## src/rtl/jtpang_objdma_if.sv

```systemverilog
// Bus-side signals of the Pang object DMA: CPU bus request/acknowledge,
// source read port and object line-buffer write port.
interface jtpang_objdma_if #(
   parameter int AW  = 12,
   parameter int OAW = 9
);
   logic           busrq_n;
   logic           busak_n;
   logic [AW-1:0]  src_addr;
   logic           src_rd;
   logic [7:0]     src_dout;
   logic [OAW-1:0] obj_addr;
   logic [7:0]     obj_din;
   logic           obj_we;

   // DMA engine side
   modport master (
      output busrq_n, src_addr, src_rd, obj_addr, obj_din, obj_we,
      input  busak_n, src_dout
   );

   // CPU / memory side
   modport slave (
      input  busrq_n, src_addr, src_rd, obj_addr, obj_din, obj_we,
      output busak_n, src_dout
   );
endinterface

```

## src/rtl/jtpang_objdma.sv

```systemverilog
// Pang object DMA: on a dma_go rising edge it takes the Z80 bus, copies LEN
// attribute bytes into the object line buffer, then hands the bus back.
module jtpang_objdma #(
   parameter int            AW       = 12,
   parameter logic [AW-1:0] SRC_BASE = AW'(12'h000),
   parameter int            LEN      = 512,
   parameter int            OAW      = 9
)(
   input  logic            clk,
   input  logic            rst_n,
   input  logic            cen,
   input  logic            dma_go,
   jtpang_objdma_if.master bus,
   output logic            busy,
   output logic            done
);

   localparam logic [OAW:0] LEN_W  = (OAW+1)'(LEN);
   localparam logic [OAW:0] LAST_W = (OAW+1)'(LEN-1);

   typedef enum logic [1:0] { IDLE, REQ, COPY, RELEASE } state_t;

   state_t         state, state_nx;

   logic           dma_go_p0;
   logic           go_pend;
   logic           go_evt;
   logic           go_seen;

   logic [OAW:0]   rd_cnt;
   logic [OAW:0]   wr_cnt;
   logic           wr_pend;
   logic           rd_more;
   logic           last_wr;

   logic           grant;
   logic           advance;
   logic           release_tick;
   logic           busrq_n;

   logic [AW-1:0]  src_addr;
   logic           src_rd;
   logic [OAW-1:0] obj_addr;
   logic [7:0]     obj_din;
   logic           obj_we;

   // go edge detect runs at full clk rate; a go seen between cen ticks is
   // held in go_pend so the next cen tick still acts on it
   assign go_evt  = dma_go & ~dma_go_p0;
   assign go_seen = go_evt | go_pend;

   always_ff @(posedge clk or negedge rst_n) begin
      if (!rst_n) begin
         dma_go_p0 <= 1'b0;
         go_pend   <= 1'b0;
      end else begin
         dma_go_p0 <= dma_go;
         if (cen)         go_pend <= 1'b0;
         else if (go_evt) go_pend <= 1'b1;
      end
   end

   assign rd_more = rd_cnt < LEN_W;
   assign last_wr = wr_pend && (wr_cnt == LAST_W);

   always_ff @(posedge clk or negedge rst_n) begin
      if (!rst_n) state <= IDLE;
      else        state <= state_nx;
   end

   always_comb begin
      state_nx = state;
      case (state)
         IDLE:    if (cen && go_seen)      state_nx = REQ;
         REQ:     if (cen && !bus.busak_n) state_nx = COPY;
         COPY:    if (advance && last_wr)  state_nx = RELEASE;
         RELEASE: if (cen)                 state_nx = IDLE;
         default:                          state_nx = IDLE;
      endcase
   end

   // busrq_n/busy decode straight from state so async reset frees the bus
   always_comb begin
      busrq_n      = 1'b1;
      busy         = 1'b0;
      grant        = 1'b0;
      advance      = 1'b0;
      release_tick = 1'b0;
      case (state)
         REQ: begin
            busrq_n = 1'b0;
            busy    = 1'b1;
            grant   = cen & ~bus.busak_n;
         end
         COPY: begin
            busrq_n = 1'b0;
            busy    = 1'b1;
            advance = cen & ~bus.busak_n;
         end
         RELEASE: begin
            busrq_n      = 1'b0;
            busy         = 1'b1;
            release_tick = cen;
         end
         default: ;
      endcase
   end

   // read of byte k and write of byte k-1 share a tick; a lost grant simply
   // stops advance, so the held src_addr is re-read when the bus returns
   always_ff @(posedge clk or negedge rst_n) begin
      if (!rst_n) begin
         src_addr <= SRC_BASE;
         src_rd   <= 1'b0;
         obj_addr <= '0;
         obj_din  <= '0;
         obj_we   <= 1'b0;
         done     <= 1'b0;
         rd_cnt   <= '0;
         wr_cnt   <= '0;
         wr_pend  <= 1'b0;
      end else begin
         obj_we <= 1'b0;
         done   <= 1'b0;
         if (grant) begin
            src_addr <= SRC_BASE;
            src_rd   <= 1'b1;
            rd_cnt   <= (OAW+1)'(1);
            wr_cnt   <= '0;
            wr_pend  <= 1'b1;
         end
         if (advance) begin
            if (wr_pend) begin
               obj_din  <= bus.src_dout;
               obj_addr <= wr_cnt[OAW-1:0];
               obj_we   <= 1'b1;
               wr_cnt   <= wr_cnt + 1'b1;
               if (last_wr) wr_pend <= 1'b0;
            end
            if (rd_more) begin
               src_addr <= SRC_BASE + AW'(rd_cnt);
               rd_cnt   <= rd_cnt + 1'b1;
            end else begin
               src_rd <= 1'b0;
            end
         end
         if (release_tick) done <= 1'b1;
      end
   end

   assign bus.busrq_n  = busrq_n;
   assign bus.src_addr = src_addr;
   assign bus.src_rd   = src_rd;
   assign bus.obj_addr = obj_addr;
   assign bus.obj_din  = obj_din;
   assign bus.obj_we   = obj_we;

endmodule

```

## src/flat_wrapper.sv

```systemverilog
// flat-port wrapper written by rule: the top's interface ports become plain ports
module jtpang_objdma_flat 
#(
   parameter int            AW       = 12,
   parameter logic [AW-1:0] SRC_BASE = AW'(12'h000),
   parameter int            LEN      = 512,
   parameter int            OAW      = 9
)
  (clk, rst_n, cen, dma_go, busy, done, bus_busrq_n, bus_src_addr, bus_src_rd, bus_obj_addr, bus_obj_din, bus_obj_we, bus_busak_n, bus_src_dout);
  jtpang_objdma_if #(.AW(AW), .OAW(OAW)) bus_i ();
  input  logic clk;
  input  logic rst_n;
  input  logic cen;
  input  logic dma_go;
  output logic busy;
  output logic done;
  output wire logic [$bits(bus_i.busrq_n)-1:0] bus_busrq_n;
  output wire logic [$bits(bus_i.src_addr)-1:0] bus_src_addr;
  output wire logic [$bits(bus_i.src_rd)-1:0] bus_src_rd;
  output wire logic [$bits(bus_i.obj_addr)-1:0] bus_obj_addr;
  output wire logic [$bits(bus_i.obj_din)-1:0] bus_obj_din;
  output wire logic [$bits(bus_i.obj_we)-1:0] bus_obj_we;
  input wire logic [$bits(bus_i.busak_n)-1:0] bus_busak_n;
  input wire logic [$bits(bus_i.src_dout)-1:0] bus_src_dout;
  assign bus_busrq_n = bus_i.busrq_n;
  assign bus_src_addr = bus_i.src_addr;
  assign bus_src_rd = bus_i.src_rd;
  assign bus_obj_addr = bus_i.obj_addr;
  assign bus_obj_din = bus_i.obj_din;
  assign bus_obj_we = bus_i.obj_we;
  assign bus_i.busak_n = bus_busak_n;
  assign bus_i.src_dout = bus_src_dout;
  jtpang_objdma #(.AW(AW), .SRC_BASE(SRC_BASE), .LEN(LEN), .OAW(OAW)) u_core (.clk(clk), .rst_n(rst_n), .cen(cen), .dma_go(dma_go), .bus(bus_i), .busy(busy), .done(done));
endmodule
```

## config.mk

```make
export PLATFORM = asap7
export DESIGN_NAME = jtpang_objdma_flat
export DESIGN_NICKNAME = d
export VERILOG_FILES = /design/src/rtl/jtpang_objdma_if.sv /design/src/rtl/jtpang_objdma.sv /design/src/flat_wrapper.sv
export SDC_FILE = /design/constraint.sdc
export NUM_CORES = 1
export LEC_CHECK = 0
export BUFFER_PORTS_ARGS = -buffer_cell BUFx2_ASAP7_75t_R
export CAP_MARGIN = 20
export CORE_AREA = 0.5 0.5 10.9 11.1
export CORNER = TC
export CTS_BUF_LIST = BUFx4_ASAP7_75t_R BUFx8_ASAP7_75t_R BUFx16f_ASAP7_75t_R
export DETAILED_ROUTE_END_ITERATION = 7
export DIE_AREA = 0 0 11.4 11.6
export PLACE_DENSITY = 0.6
export SYNTH_ARGS = -nofsm -noshare
export SYNTH_HDL_FRONTEND = slang
export SYNTH_SLANG_ARGS = --single-unit
```

## constraint.sdc

```tcl
# times in ps, capacitances in fF
create_clock -name clk -period 378 [get_ports clk]
set_input_delay 18.9 -clock clk [delete_from_list [all_inputs] [get_ports clk]]
set_output_delay 18.9 -clock clk [all_outputs]
set_load 2 [all_outputs]
```

==> results_dict.tcl, run 1 <==
set metrics [dict create \
    final_nets 403 \
    worst_setup_path_start_kind "flip-flop" \
    crit_start "u_core.state[0]" \
    worstPathArrival_ps 350 \
    fp.coreArea_um2 108.6 \
    fin_crit_ps 307.9 \
    wl_per_cell_um 1.475 \
    grt_pass1_wl_mm 1.187 \
    cp_top_family "simple AND/OR/NAND/NOR gates" \
    boundaryPins 47 \
    setup_violations 0 \
    cpPeakStageDelay_ps 89 \
    relSlewSlack_pct 21.37 \
    pwr_density_cell_nw_per_um2 13470 \
    rr_endpoint "u_core.wr_cnt[4]" \
    rows 39 \
    syn2layout_area_growth_pct 24.42 \
    hold_viol_final 0 \
    cp_max_fo 36 \
    p_int_uw 429.4 \
    slew_viol_final 0 \
    synthCells 274 \
    p_clk_share_pct 20.0 \
    numPlacedInstances 444 \
    async_flop_share_pct 100.0 \
    worstSetupPathType "flip-flop to flip-flop" \
    path_cells "INVx3 -> OR5x1 -> INVx4 -> AND5x1 -> AO21x1" \
    rrSetupSlack_ps 70 \
    initial_core_util_pct 36.84 \
    drt_wl_total_um 696 \
    die-area_um2 132.2 \
    maxCapViolCount 0 \
    crit_cells 5 \
    yosys_warnings 1 \
    syn_avg_cell_area_um2 0.1460 \
    post-cts-setup-buffers 0 \
    first_iter_violations 51 \
    ys.flop_type "DFFASRHQNx1" \
    antenna_cells 0 \
    htree_levels 3 \
    crit_path_end "u_core.wr_cnt[4]" \
    p_sw_uw 241.3 \
    swShare_pct 35.97 \
    drc 0 \
    p_leak_uw 0.03284 \
    status "finished, final reports clean" \
    critPathRequiredTime_ps 420 \
    cts_tree "built" \
    reg2reg_from "u_core.state[0]" \
    cp_slowest_cell "DFFASRHQNx1" \
    cts_sinks 57 \
    path_buf_inv 2 \
    grt_setup_unrepaired "no" \
    ys_ff_latch 57 \
    grt_pass1_vias 2672 \
    endpoint_kind "flip-flop" \
    dp_hpwl_um 470.2 \
    fin_crit_sh_pct 81.45 \
    combinationalPowerShare_pct 37.0 \
    tns_ps 0 \
    worst_slew_pin_slew_ps 251.6 \
    pwr-share-seq_pct 43.0 \
    clock_skew_ps 3.797 \
    clock_latency_ps 60 \
    ys_types 30 \
    clockRootBuffer "BUFx4" \
    grtUsageTotal_pct 6.783 \
    cts.clk_slew.worst_paths_ps 21 \
    netlist_area_um2 40.01 \
    first_pass_iters 3 \
    cts_buffer_depth 2 \
    fp.dieW_um 11.40 \
    ir_drop_mv 4.080 \
    final_cells 472 \
    vias_per_cell 5.892 \
    grt_max_degree 58 \
    synth_sequential_area_ratio_pct 54.01 \
    die_y_um 11.60 \
    ctsResizeCount 0 \
    vias 2781 \
    globalplace.congestion 0.5161 \
    min_path_type "input pin to async pin" \
    gr-total-overflow 0 \
    drive_gt1_share_pct 28.93 \
    reg2regPathDepth 5 \
    timing.fmax_mhz 3248 \
    postRouteAntennaNets 0 \
    cts_buffers 9 \
    port_buffers 46 \
]
synth_stat cells (2+ instances only):
cell type | n | area [µm²]
AND5x1 | 5 | 0.5832
AOI21x1 | 3 | 0.3499
BUFx2 | 8 | 0.5832
OR3x1 | 17 | 1.487
AOI211x1 | 3 | 0.5249
DFFASRHQNx1 | 57 | 21.61
AND2x2 | 11 | 0.9623
NAND2x1 | 18 | 1.575
OR5x1 | 2 | 0.2333
AO21x1 | 20 | 1.750
OAI21x1 | 9 | 1.050
OR2x2 | 4 | 0.3499
INVx1 | 47 | 2.056
NOR2x1 | 11 | 0.9623
OA21x2 | 14 | 1.429
OR4x1 | 6 | 0.6124
BUFx4f | 2 | 0.2333
AND3x1 | 13 | 1.137
OA211x2 | 2 | 0.2333
OAI22x1 | 2 | 0.2916
AND4x1 | 8 | 0.8165
BUFx3 | 4 | 0.3499
power groups by stage:
stage	sequential (µW)	clock, µW	combinational [µW]
after floorplan	279	0	194
after global placement	292	0	246
after detailed placement	292	0	248
after CTS	289	136	251
after global routing	293	142	263
final	288	134	248
registers in the layout, summed over array words and instances (netlist names):
name and count:
u_core.bus.obj_we 1, u_core.wr_cnt 10, u_core.done 1, u_core.rd_cnt 10
u_core.go_pend 1, u_core.state 2, u_core.bus.src_addr 12, u_core.bus.src_rd 1
u_core.dma_go_p0 1, u_core.bus.obj_addr 9, u_core.wr_pend 1, u_core.bus.obj_din 8
what timing repair did:
item	4_1_cts	5_1_grt
endpoints found under the hold margin	12	0
hold buffers	13	0
setup endpoints to repair	0	0
cells by family after synthesis:
kind of cell	count (synthesis)	share of synthesized area, %
flip-flops	57	54.01
buffers and inverters	65	8.965
AO/OA/AOI/OAI	55	14.72
other	1	0.1093
AND/OR/NAND/NOR	96	22.19
placed cells by master (no fill, tap or decap):
cell type / n
BUFx2: 59
AO21x1: 20
TIEHIx1: 57
OA211x2: 2
OA22x2: 1
AO32x1: 1
AND4x1: 8
AND3x1: 13
NAND2x1: 18
NOR2x1: 11
OA21x2: 14
BUFx4: 9
AOI211x1: 3
INVx1: 47
BUFx3: 5
BUFx8: 3
AOI21x1: 3
OR3x1: 17
OR5x1: 2
OR2x2: 4
OAI21x1: 9
INVx2: 4
INVx4: 1
NOR3x1: 1
INVx3: 1
OAI22x1: 2
AND5x1: 5
DFFASRHQNx1: 57
OR4x1: 6
AND2x2: 11
worst min-delay path by stage:
stage | from | end | slack (ps)
after floorplan | rst_n | u_core.bus.obj_addr[0] | -2
after global placement | dma_go | u_core.dma_go_p0 | 26
after detailed placement | dma_go | u_core.dma_go_p0 | 27
after CTS | cen | u_core.done | 6
after global routing | cen | u_core.done | 5
final | rst_n | u_core.bus.obj_din[1] | 3
per-stage QoR:
| step | cell area, µm² | total power (µW) | hold WS (ps) | setup slack, ps | util (%) |
|---|---|---|---|---|---|
| 5_1_grt | 49.78 | 698.6 | 4.948 | 65.94 | 45.83 |
| 3_3_place_gp | 47.21 | 538.4 | 26.49 | 81.06 | 43.47 |
| 6_report | 49.78 | 670.7 | 3.201 | 70.11 | 45.83 |
| 3_5_place_dp | 47.21 | 540.4 | 26.53 | 74.78 | 43.47 |
| 4_1_cts | 49.78 | 675.2 | 6.090 | 71.43 | 45.83 |
| 2_1_floorplan | 42.46 | 473.0 | -2.263 | 116.4 | - |
routing by layer:
layer,track usage (%),part of all wire (%),routed length (µm)
M3,13.31,50,345
M2,15.62,41,285
M4,2.399,6.2,43
M6,0,0,0
M7,0,0,0
M5,2.085,3.2,22
area by class of cell:
cell class / instances / area [µm²]
inverter: 50 / 2.274
tap: 78 / 2.274
multi-input combinational: 151 / 14.77
fill: 569 / 58.83
tie: 57 / 2.493
clock inverter: 3 / 0.1750
timing repair buffer: 64 / 4.739
clock buffer: 12 / 1.443
sequential: 57 / 21.61
(Power assumes the default switching activity.)
==> inputs of run 2 (changes only) <==
--- a/config.mk
+++ b/config.mk
@@ -5,13 +5,14 @@
 export SDC_FILE = /design/constraint.sdc
 export NUM_CORES = 1
 export LEC_CHECK = 0
+export ABC_AREA = 1
 export BUFFER_PORTS_ARGS = -buffer_cell BUFx2_ASAP7_75t_R
 export CAP_MARGIN = 20
-export CORE_AREA = 0.5 0.5 10.9 11.1
+export CORE_AREA = 0.5 0.5 11.1 11.3
 export CORNER = TC
 export CTS_BUF_LIST = BUFx4_ASAP7_75t_R BUFx8_ASAP7_75t_R BUFx16f_ASAP7_75t_R
 export DETAILED_ROUTE_END_ITERATION = 7
-export DIE_AREA = 0 0 11.4 11.6
+export DIE_AREA = 0 0 11.6 11.8
 export PLACE_DENSITY = 0.6
 export SYNTH_ARGS = -nofsm -noshare
 export SYNTH_HDL_FRONTEND = slang
==> constraint.sdc (replaced) <==
# times in ps, capacitances in fF
create_clock -name clk -period 310 [get_ports clk]
set_input_delay 15.5 -clock clk [delete_from_list [all_inputs] [get_ports clk]]
set_output_delay 15.5 -clock clk [all_outputs]
set_load 2 [all_outputs]
==> results_dict.tcl, run 2 <==
set metrics [dict create \
    cp_max_fo 15 \
    clockRootBuffer "BUFx4" \
    reg2reg_from "u_core.state[0]" \
    ys_ff_latch 57 \
    gr-total-overflow 0 \
    yosysMostFrequentCell "DFFASRHQNx1" \
    clock_latency_ps 61 \
    rrSetupSlack_ps 36 \
    min_to "u_core.done" \
    clock_skew_ps 3.912 \
    timing.fmax_mhz 3645 \
    first_iter_violations 26 \
    synthCells 290 \
    async_flop_share_pct 100.0 \
    fp.coreArea_um2 110.9 \
    htree_levels 3 \
    die_y_um 11.80 \
    netlist_area_um2 41.55 \
    yosys_warnings 1 \
    rows 39 \
    worstPathArrival_ps 317 \
    relSlewSlack_pct 41.71 \
    drive_gt1_share_pct 28.04 \
    first_pass_iters 2 \
    largest_register "u_core.bus.src_addr" \
    fill_cells 614 \
    fin_crit_ps 274.3 \
    reg_top3 "u_core.bus.src_addr x12, u_core.rd_cnt x10, u_core.wr_cnt x10" \
    die-area_um2 136.9 \
    fp.dieW_um 11.60 \
    grtUsageTotal_pct 6.464 \
    grt_setup_unrepaired "no" \
    slew_viol_final 0 \
    worst_setup_path_start_kind "flip-flop" \
    pwr_density_cell_nw_per_um2 13200 \
    maxCapViolCount 0 \
    fin_crit_sh_pct 88.50 \
    grt_pass1_vias 2595 \
    synth_area_leaders "DFFASRHQNx1, NOR2x1, AO21x1" \
    critPathRequiredTime_ps 353 \
    final_common_cell "BUFx2" \
    design_area_um2 52.44 \
    ir_drop_mv 4.028 \
    yosys.area.top_type_share_pct 52.00 \
    cts_sinks 57 \
    holdWs_ps 6.488 \
    ys_types 26 \
    wl_per_cell_um 1.306 \
    dp_hpwl_um 471 \
    port_buffers 46 \
    yosys-top-cells-count "DFFASRHQNx1, NOR2x1, INVx1" \
    cts.clk_slew.worst_paths_ps 19 \
    rr_endpoint "u_core.bus.obj_din[5]" \
    vias 2748 \
    synth_sequential_area_ratio_pct 52.00 \
    boundaryPins 47 \
    largest_register_ffs 12 \
    drc 0 \
    vias_per_cell 5.431 \
    worst_slew_pin_slew_ps 186.5 \
    postRouteAntennaNets 0 \
    holdCritStartpoint "cen" \
    syn2layout_area_growth_pct 26.21 \
    grt_max_degree 39 \
    cts_buffer_depth 2 \
    grt_pass1_wl_mm 1.134 \
    ys.flop_type "DFFASRHQNx1" \
    min_path_type "input pin to flip-flop" \
    syn_avg_cell_area_um2 0.1433 \
    hold_viol_final 0 \
    reg2regPathDepth 7 \
    cts_buffers 9 \
    layout_common_cells "BUFx2, DFFASRHQNx1, TIEHIx1" \
    initial_core_util_pct 37.48 \
    globalplace.congestion 0.5401 \
    status "finished, final reports clean" \
    antenna_cells 0 \
    cts_tree "built" \
    setup_violations 0 \
    endpoint_kind "flip-flop" \
    dpl-instance-area_um2 48.96 \
    final_nets 436 \
    worstSetupPathType "flip-flop to flip-flop" \
    tns_ps 0 \
    worstHoldPathCells 4 \
    drt_wl_total_um 661 \
    p_leak_uw 0.03514 \
    yosysTopAreaCell "DFFASRHQNx1" \
]
[run 2: cell count changes in the layout (fill, tap and decap cells not counted), sizes merged, moves of 7 or more]
| cell | delta |
|---|---|
| AOI21 | +7 |
| OR3 | -12 |
| NOR2 | +45 |
| OA21 | -12 |
| NAND2 | +7 |
| BUF | +13 |
| AO21 | +11 |
[run 2: repair_timing]
item	CTS	global route
setup buffers	0	0
endpoints found under the hold margin	50	0
hold buffers	26	0
gates resized for setup	0	0
[run 2: stage by stage]
stage	total power, µW	setup slack [ps]	utilization (%)	std cells
2_1_floorplan	469.2	67.54	-	346
3_3_place_gp	532.2	44.61	44.16	464
3_5_place_dp	533.6	40.45	44.16	464
4_1_cts	699.2	36.97	47.30	506
5_1_grt	722.3	21.76	47.30	506
6_report	692.2	35.66	47.30	506
[run 2: how the worst max path moves through the flow]
stage | start | end | slack, ps | cells past startpoint
after floorplan | u_core.wr_cnt[0] | u_core.wr_cnt[4] | 68 | 6
after global placement | u_core.state[0] | u_core.rd_cnt[6] | 45 | 7
after detailed placement | u_core.state[0] | u_core.rd_cnt[6] | 40 | 7
after CTS | u_core.state[0] | u_core.bus.obj_din[1] | 37 | 7
after global routing | u_core.state[0] | u_core.bus.obj_din[5] | 22 | 7
final | u_core.state[0] | u_core.bus.obj_din[5] | 36 | 7
[run 2: metal layers]
| metal | wire (µm) | vias to the layer above | track usage (%) |
|---|---|---|---|
| M7 | 0 | - | 0 |
| M6 | 0 | 0 | 0 |
| M5 | 27 | 0 | 3.057 |
| M4 | 35 | 42 | 1.776 |
| M3 | 317 | 102 | 12.25 |
| M2 | 281 | 1506 | 14.97 |
| M1 | - | 1098 | - |
[run 2: cell families after synthesis]
logic type / synth area share (%)
compound gates: 13.89
buf+inv: 8.246
flops: 52.00
other cells: 0.1053
simple gates: 25.75
[run 2: cell type report]
type                            instances  area [µm²]  area share [%]
Timing Repair Buffer                   76       5.657           10.79
Clock inverter                          3      0.1895          0.3614
Multi-Input combinational cell        170       16.48           31.42
Clock buffer                           13       1.400           2.669
Sequential cell                        57       21.61           41.20
Tap cell                               78       2.274           4.337
Inverter                               52       2.347           4.476
Tie cell                               57       2.493           4.754
[run 2: where the power goes]
part           internal (µW)  switching, µW
Combinational            115            134
Sequential               241           42.0
Clock                   82.3           77.5
[run 2: critical path, stage by stage (launching register included)]
cell and delay, ps:
DFFASRHQNx1 66, INVx2 20, NOR2x2 18, NAND2x2 26
NOR2x2 40, BUFx3 48, NOR2x1 15, AO21x1 18
==> inputs of run 3 (changes only) <==
--- a/config.mk
+++ b/config.mk
@@ -6,14 +6,14 @@
 export NUM_CORES = 1
 export LEC_CHECK = 0
 export ABC_AREA = 1
-export BUFFER_PORTS_ARGS = -buffer_cell BUFx2_ASAP7_75t_R
+export BUFFER_PORTS_ARGS = -buffer_cell BUFx4_ASAP7_75t_R
 export CAP_MARGIN = 20
-export CORE_AREA = 0.5 0.5 11.1 11.3
+export CORE_AREA = 0.5 0.5 9.3 9.5
 export CORNER = TC
 export CTS_BUF_LIST = BUFx4_ASAP7_75t_R BUFx8_ASAP7_75t_R BUFx16f_ASAP7_75t_R
 export DETAILED_ROUTE_END_ITERATION = 7
-export DIE_AREA = 0 0 11.6 11.8
-export PLACE_DENSITY = 0.6
+export DIE_AREA = 0 0 9.8 10
+export PLACE_DENSITY = 0.8
 export SYNTH_ARGS = -nofsm -noshare
 export SYNTH_HDL_FRONTEND = slang
 export SYNTH_SLANG_ARGS = --single-unit
==> results_dict.tcl, run 3 (synthesis results as in run 2) <==
set metrics [dict create \
    status "complete, but fails checks" \
    violations "negative hold slack" \
    rr_endpoint "u_core.rd_cnt[7]" \
    wl_m3_um 335 \
    die-area_um2 98.00 \
    port_buffers 46 \
    swShare_pct 35.31 \
    cts_buffer_depth 2 \
    timing.fmax_mhz 3709 \
    multiInputGateArea_um2 16.48 \
    pwr_density_cell_nw_per_um2 13500 \
    combinationalPowerShare_pct 38.7 \
    ir_drop_mv 3.513 \
    cts_buffers 9 \
    slew_viol_final 0 \
    hold_viol_final 1 \
    p_sw_uw 254.3 \
    worst_slew_pin_slew_ps 116.7 \
    grt_pass1_wl_mm 1.131 \
    vias_per_cell 5.637 \
    holdWs_ps -1.456 \
    reg_top3 "u_core.bus.src_addr x12, u_core.rd_cnt x10, u_core.wr_cnt x10" \
    ctsResizeCount 0 \
    p_leak_uw 0.03830 \
    pwr-share-seq_pct 39.3 \
    cts_hold_buf 25 \
    boundaryPins 47 \
    fin_crit_sh_pct 86.97 \
    first_pass_iters 3 \
    drt_wl_total_um 664 \
    clockRootBuffer "BUFx4" \
    setup_violations 0 \
    worstPathArrival_ps 310 \
    final_nets 436 \
    cp_slowest_cell "DFFASRHQNx1" \
    rrSetupSlack_ps 40 \
    seq_area_um2 21.61 \
    post-cts-setup-buffers 0 \
    maxCapViolCount 0 \
    largest_register "u_core.bus.src_addr" \
    clock_skew_ps 4.044 \
    crit_start "u_core.state[0]" \
    drive_gt1_share_pct 27.87 \
    largest_register_ffs 12 \
    worst_setup_path_start_kind "flip-flop" \
    initial_core_util_pct 53.31 \
    design_area_um2 53.35 \
    globalplace.congestion 0.5160 \
    die_y_um 10 \
    grt_max_degree 37 \
    critPathRequiredTime_ps 350 \
    m2_length_um 256 \
    reg2reg_from "u_core.state[0]" \
    tns_ps 0 \
    grtUsageTotal_pct 8.942 \
    fp.dieW_um 9.800 \
    cp_max_fo 16 \
    antenna_cells 0 \
    clock_latency_ps 61 \
    fp.coreArea_um2 77.94 \
    cpPeakStageDelay_ps 67 \
    cts_sinks 57 \
    rows 33 \
    htree_levels 3 \
    layout_common_cells "DFFASRHQNx1, TIEHIx1, BUFx4" \
    min_path_type "input pin to async pin" \
    cts_tree "built" \
    cts.clk_slew.worst_paths_ps 19 \
    grt_setup_unrepaired "no" \
    dpl-instance-area_um2 49.89 \
    reg2regPathDepth 7 \
    p_clk_share_pct 22.0 \
    p_int_uw 465.8 \
    fin_crit_ps 269.6 \
    dp_hpwl_um 452.6 \
    syn2layout_area_growth_pct 28.39 \
    wl_m4_um 50 \
    worstSetupPathType "flip-flop to flip-flop" \
    grt_pass1_vias 2614 \
    drc 0 \
    relSlewSlack_pct 63.53 \
    postRouteAntennaNets 0 \
    wl_per_cell_um 1.347 \
    first_iter_violations 24 \
    fill_cells 412 \
    path_cells "INVx2 -> NOR2x2 -> NAND2x2 -> NOR2x2 -> INVx4 -> OAI21x1 -> OAI21x1" \
    gr-total-overflow 0 \
    endpoint_kind "flip-flop" \
    vias 2779 \
]
[run 3: cell types whose count changed in the layout (fill, tap and decap cells not counted), sizes merged]
| cell | change |
|---|---|
| BUF | -1 |
[run 3: per-stage QoR]
step / power (µW) / hold WS, ps / setup WS [ps] / std cells / utilization (%)
2_1_floorplan: 469.2 / -5.663 / 67.54 / 346 / -
3_3_place_gp: 556.8 / 29.21 / 47.66 / 452 / 64.01
3_5_place_dp: 561.6 / 29.31 / 40.91 / 452 / 64.01
4_1_cts: 722.9 / 1.544 / 43.61 / 492 / 68.35
5_1_grt: 746.4 / 0.3505 / 30.81 / 493 / 68.44
6_report: 720.1 / -1.456 / 40.38 / 493 / 68.44
[run 3: area by class of cell]
| class | instances | area share (%) |
|---|---|---|
| Clock buffer | 12 | 2.569 |
| Clock inverter | 3 | 0.3553 |
| Inverter | 52 | 4.400 |
| Multi-Input combinational cell | 170 | 30.88 |
| Sequential cell | 57 | 40.50 |
| Tap cell | 66 | 3.608 |
| Tie cell | 57 | 4.673 |
| Timing Repair Buffer | 76 | 13.01 |
[run 3: worst max path at each step]
stage,slack [ps],cells past startpoint,endpoint
2_1_floorplan,68,6,u_core.wr_cnt[4]
3_3_place_gp,48,7,u_core.rd_cnt[6]
3_5_place_dp,41,7,u_core.rd_cnt[6]
4_1_cts,44,7,u_core.rd_cnt[7]
5_1_grt,31,8,u_core.rd_cnt[5]
6_report,40,7,u_core.rd_cnt[7]
[run 3: worst max-delay path: cells and delay by family, from the launching register on]
family,cells,cell delay [ps]
DFF,1,67
AOI/OAI and AO/OA,2,39
buffers and inverters,2,56
and+or+nand+nor,3,83
[run 3: power by group through the flow]
stage | combinational (µW) | clock [µW] | sequential (µW)
after detailed placement | 274 | 0 | 288
after global routing | 293 | 167 | 286
final | 279 | 159 | 283
after CTS | 280 | 160 | 283
after global placement | 271 | 0 | 286
after floorplan | 187 | 0 | 282
[run 3: per-layer routing]
metal / GRT usage [%] / share of wire (%)
M6: 0 / 0
M2: 20.13 / 39
M5: 3.405 / 3.2
M4: 3.089 / 7.5
M7: 0 / 0
M3: 17.44 / 50
